[src/rtl/job_launcher.sv]
// rtl/job_launcher.sv - queues job IDs, launches them on the go/finish timer under a watchdog, reports completions
module job_launcher #(
    parameter int DEPTH   = 4,
    parameter int ID_W    = 4,
    parameter int TIMEOUT = 20,
    parameter int CLR_CYC = 2
) (
    input  logic            clk,
    input  logic            rst_n,
    input  logic            req_valid,
    input  logic [ID_W-1:0] req_id,
    output logic            req_ready,
    output logic            go,
    output logic            tmr_rst_n,
    input  logic            finish,
    input  logic [1:0]      tmr_state,
    output logic            done_valid,
    output logic [ID_W-1:0] done_id,
    output logic            done_err,
    input  logic            done_ready,
    output logic [7:0]      jobs_ok,
    output logic [7:0]      jobs_err,
    output logic            busy
);
    localparam int AW  = $clog2(DEPTH);
    localparam int CW  = AW + 1;
    localparam int WW  = $clog2(TIMEOUT + 1);
    localparam int CCW = $clog2(CLR_CYC + 1);

    typedef enum logic [2:0] {IDLE, LAUNCH, RUN, REPORT, CLEAR} state_t;

    state_t          state, state_d;
    logic [ID_W-1:0] mem [DEPTH];
    logic [AW-1:0]   wr_ptr, rd_ptr;
    logic [CW-1:0]   count;
    logic [ID_W-1:0] cur_id;
    logic [WW-1:0]   wcnt;
    logic [CCW-1:0]  ccnt;
    logic            full, empty, push, pop;

    assign full      = (count == CW'(DEPTH));
    assign empty     = (count == '0);
    assign req_ready = !full;
    assign push      = req_valid && !full;
    assign pop       = (state == LAUNCH);
    assign busy      = (state != IDLE) || !empty;

    always_comb begin
        state_d = state;
        case (state)
            IDLE:    if (!empty && tmr_state == 2'b00 && tmr_rst_n) state_d = LAUNCH;
            LAUNCH:  state_d = RUN;
            RUN:     if (finish || wcnt == WW'(TIMEOUT - 1)) state_d = REPORT;
            REPORT:  if (done_ready) state_d = CLEAR;
            CLEAR:   if (ccnt == CCW'(CLR_CYC - 1)) state_d = IDLE;
            default: state_d = IDLE;
        endcase
    end

    // Storage needs no reset; occupancy is governed by count and the pointers.
    always_ff @(posedge clk) begin
        if (push) mem[wr_ptr] <= req_id;
    end

    always_ff @(posedge clk or negedge rst_n) begin
        if (!rst_n) begin
            wr_ptr <= '0;
            rd_ptr <= '0;
            count  <= '0;
        end else begin
            if (push) wr_ptr <= wr_ptr + 1'b1;
            if (pop)  rd_ptr <= rd_ptr + 1'b1;
            if (push && !pop)      count <= count + 1'b1;
            else if (pop && !push) count <= count - 1'b1;
        end
    end

    // Outputs are registered from the next state so each is high exactly while in its state.
    always_ff @(posedge clk or negedge rst_n) begin
        if (!rst_n) begin
            state      <= IDLE;
            go         <= 1'b0;
            tmr_rst_n  <= 1'b0;
            done_valid <= 1'b0;
            done_id    <= '0;
            done_err   <= 1'b0;
            jobs_ok    <= '0;
            jobs_err   <= '0;
            cur_id     <= '0;
            wcnt       <= '0;
            ccnt       <= '0;
        end else begin
            state      <= state_d;
            go         <= (state_d == LAUNCH);
            tmr_rst_n  <= (state_d != CLEAR);
            done_valid <= (state_d == REPORT);
            case (state)
                LAUNCH: begin
                    cur_id <= mem[rd_ptr];
                    wcnt   <= '0;
                end
                RUN: begin
                    if (state_d == REPORT) begin
                        done_id  <= cur_id;
                        done_err <= !finish;
                    end else begin
                        wcnt <= wcnt + 1'b1;
                    end
                end
                REPORT: begin
                    if (done_ready) begin
                        if (done_err) jobs_err <= jobs_err + 8'd1;
                        else          jobs_ok  <= jobs_ok + 8'd1;
                        ccnt <= '0;
                    end
                end
                CLEAR:   ccnt <= ccnt + 1'b1;
                default: ;
            endcase
        end
    end
endmodule

[config.mk]
export PLATFORM = asap7
export DESIGN_NAME = job_launcher
export DESIGN_NICKNAME = d
export VERILOG_FILES = /design/src/rtl/job_launcher.sv
export SDC_FILE = /design/constraint.sdc
export NUM_CORES = 1
export LEC_CHECK = 0
export ABC_AREA = 1
export BUFFER_PORTS_ARGS = -buffer_cell BUFx2_ASAP7_75t_R
export CAP_MARGIN = 0
export CORE_UTILIZATION = 40
export CORNER = BC
export DETAILED_ROUTE_END_ITERATION = 16
export SLEW_MARGIN = 15
export SYNTH_ARGS = -nofsm -noshare
export SYNTH_HDL_FRONTEND = slang
export SYNTH_SLANG_ARGS = --single-unit
export TNS_END_PERCENT = 5
[constraint.sdc]
# times in ps, capacitances in fF
create_clock -name clk -period 200 [get_ports clk]
set_clock_uncertainty 5 [all_clocks]
set_input_delay 10 -clock clk [delete_from_list [all_inputs] [get_ports clk]]
set_output_delay 10 -clock clk [all_outputs]
set_load 0.5 [all_outputs]
==> flow_summary.ini <==
[timing]
final_hold_viol_count = 0
rsz0062_at_grt = false
post-route-period-util_pct = 96.9
finalSetupViolCount = 0
setup_tns_ps = 0
drv_slew = 0
tightest_slew_ps = 162
fin_crit_ps = 194
slew_headroom_pct = 49.4
fmax_mhz = 5160
setup_ws_ps = 6.19
hold-worst-slack_ps = 1.22

[grt]
grt_remaining_overflow = 0
grt_pass1_wl_um = 1240
grt_pass1_vias = 2802
gr-usage-all-layers_pct = 5.79
grt_max_degree = 46

[yosys]
async_flop_share_pct = 73.8
yosys-top-cells-area = DFFASRHQNx1 (36%), DFFHQNx1 (10%), NOR2x1 (7.1%)
ys_ff_latch = 61
synth_common_cells = INVx1 (49), DFFASRHQNx1 (45), NOR2x1 (38), NAND2x1 (33), AO21x1 (23)
synth_comb_area_leader = simple AND/OR/NAND/NOR gates
ys_seq_area_share_pct = 46.4
synth-main-ff-cell = DFFASRHQNx1
synth_compound_area_share_pct = 14.4
synthCells = 322
yosys.area.top_type_share_pct = 36.4
synth.distinct_cells = 35
synth_area_per_cell_um2 = 0.146
synthAdderAreaFrac_pct = 0
synth-xor-area-share_pct = 7.97
ys_warn_count = 1
synth-simple-area-share_pct = 24.2
yosysTopAreaCell = DFFASRHQNx1
yosysMostFrequentCell = INVx1
synth_area_um2 = 46.9

[die]
die_area_um2 = 164
die_x_um = 12.8
initial_core_util_pct = 41.4
die_h_um = 12.8
rows = 39
core_area_um2 = 113
ios = 37

[placed_design]
portBuffers = 36
hpwl_um = 536
pre_cts_slack_ps = 7.81
place_congestion = 0.509

[outcome]
status = complete, no violations

[cts]
cts.repair.resized = 0
clk_pin_slew_ps = 16
cts_tree = done
h-tree-depth = 3
clkSinkCount = 61
cts_inserted_buffers = 9
clockBufferDepth = 2
insertion_delay_ps = 46
cts_root_buf = BUFx4

[worst_setup_path]
crit_path_start = state[0]
path_class = reg -> reg
r2r_start = state[0]
end_kind = register
critPathRequiredTime_ps = 228
cp.arrival_ps = 222
critPathLaunchType = register
worstPathMaxFanout = 7

[detailed_routing]
drt-wirelength-per-cell_um = 1.36
drt_iter0_drc = 83
wl_um = 713
antenna_left = 0
via_per_inst = 5.40
drt_pre_antenna_iters = 2
drc = 0
num_vias = 2837

[finish]
nets = 453
drive_above_1_share_pct = 34.0
syn_to_final_growth_pct = 22.1
fillers = 652
regArea_um2 = 21.7
multi_input_area_um2 = 21.8
diodes = 0

[min_path]
min_from = finish
hold_class = in -> reg

[run]
cap_violations = 0

[power]
peakVddDrop_mv = 11.9
p_per_area_nw_per_um2 = 37700
power.leakage_nw = 28.9
## where the power goes
part | total, mW | switching [mW] | internal, mW | leakage (nW)
logic | 0.982 | 0.485 | 0.498 | 20.4
clock network | 0.322 | 0.175 | 0.146 | 1.11
registers | 0.851 | 0.157 | 0.694 | 7.47
## placed cells by master (no fill, tap or decap), drive strengths merged
cell type  netlist  routed
NOR3             6       6
OAI21           16      16
AO22             1       1
AO21            25      25
AND2             7       7
TIEHI            1      45
XOR2            21      21
DFFASRHQN       45      45
AND3             7       7
XNOR2            2       2
OA22             4       4
NOR2            42      42
NAND2           38      38
DFFHQN          16      16
INV             56      60
BUF              6      83
NAND3            4       4
OR4              3       3
OR2              3       3
OA21            10      10
AOI21            8       8
AND4             1       1
## per-stage QoR
| step | area [µm²] | util (%) | std cells | total power, mW |
|---|---|---|---|---|
| final | 57.2 | 50.6 | 525 | 2.16 |
| after global routing | 57.2 | 50.6 | 525 | 2.25 |
| after CTS | 57.1 | 50.4 | 523 | 2.17 |
| after detailed placement | 53.7 | 47.4 | 481 | 1.83 |
| after global placement | 53.7 | 47.4 | 481 | 1.82 |
| after floorplan | 48.8 | - | 366 | 1.67 |
## registers in the layout, summed over array words and instances (netlist names)
signal and cells:
cur_id 4, done_id 4, done_err 1, count 3, go 1, tmr_rst_n 1, rd_ptr 2, done_valid 1
wcnt 5, mem 16, jobs_err 8, wr_ptr 2, ccnt 2, jobs_ok 8, state 3
## cells by family after synthesis
group | Yosys count
buffers and inverters | 62
other | 1
xor gates and xnor gates | 23
and+or+nand+nor | 111
AOI/OAI and AO/OA | 64
DFF | 61
## path summary, 6_finish.rpt
check	end	slack, ps	cells past startpoint
hold reg to reg	mem[2][3]	31	1
max in group asynchronous	wr_ptr[0]	145	3
setup / recovery	count[0]	6	5
hold / removal	done_err	1	5
setup reg to reg	count[0]	6	5
min in group asynchronous	jobs_err[6]	6	3
## critical path: stages, from the launching register on
cell and delay, ps:
DFFASRHQNx1 62, INVx2 11, AND3x1 40, INVx3 10, XNOR2x2 26, XOR2x2 25
## timing repair
| item | in CTS | in global routing |
|---|---|---|
| setup buffers | 0 | 0 |
| endpoints found under the hold margin | 72 | 2 |
| hold buffers | 26 | 2 |
## layout make-up
cell class                      count  area share [%]
Multi-Input combinational cell    198            38.1
Sequential cell                    61            38.0
Timing Repair Buffer               71            9.22
Inverter                           56            4.61
Tap cell                           78            3.97
Tie cell                           45            3.44
Clock buffer                       12            2.09
Clock inverter                      4           0.561
## metal layers
layer  up-vias  GRT usage (%)  wire length, µm  share of wire [%]
M1        1189              -                -                  -
M2        1536           13.0              309                 43
M3          81           10.9              338                 47
M4          31           2.23               40                5.6
M5           0           2.38               24                3.4
M6           0              0                0                  0
M7           -              0                0                  0
Power figures use the tool's default switching activity.
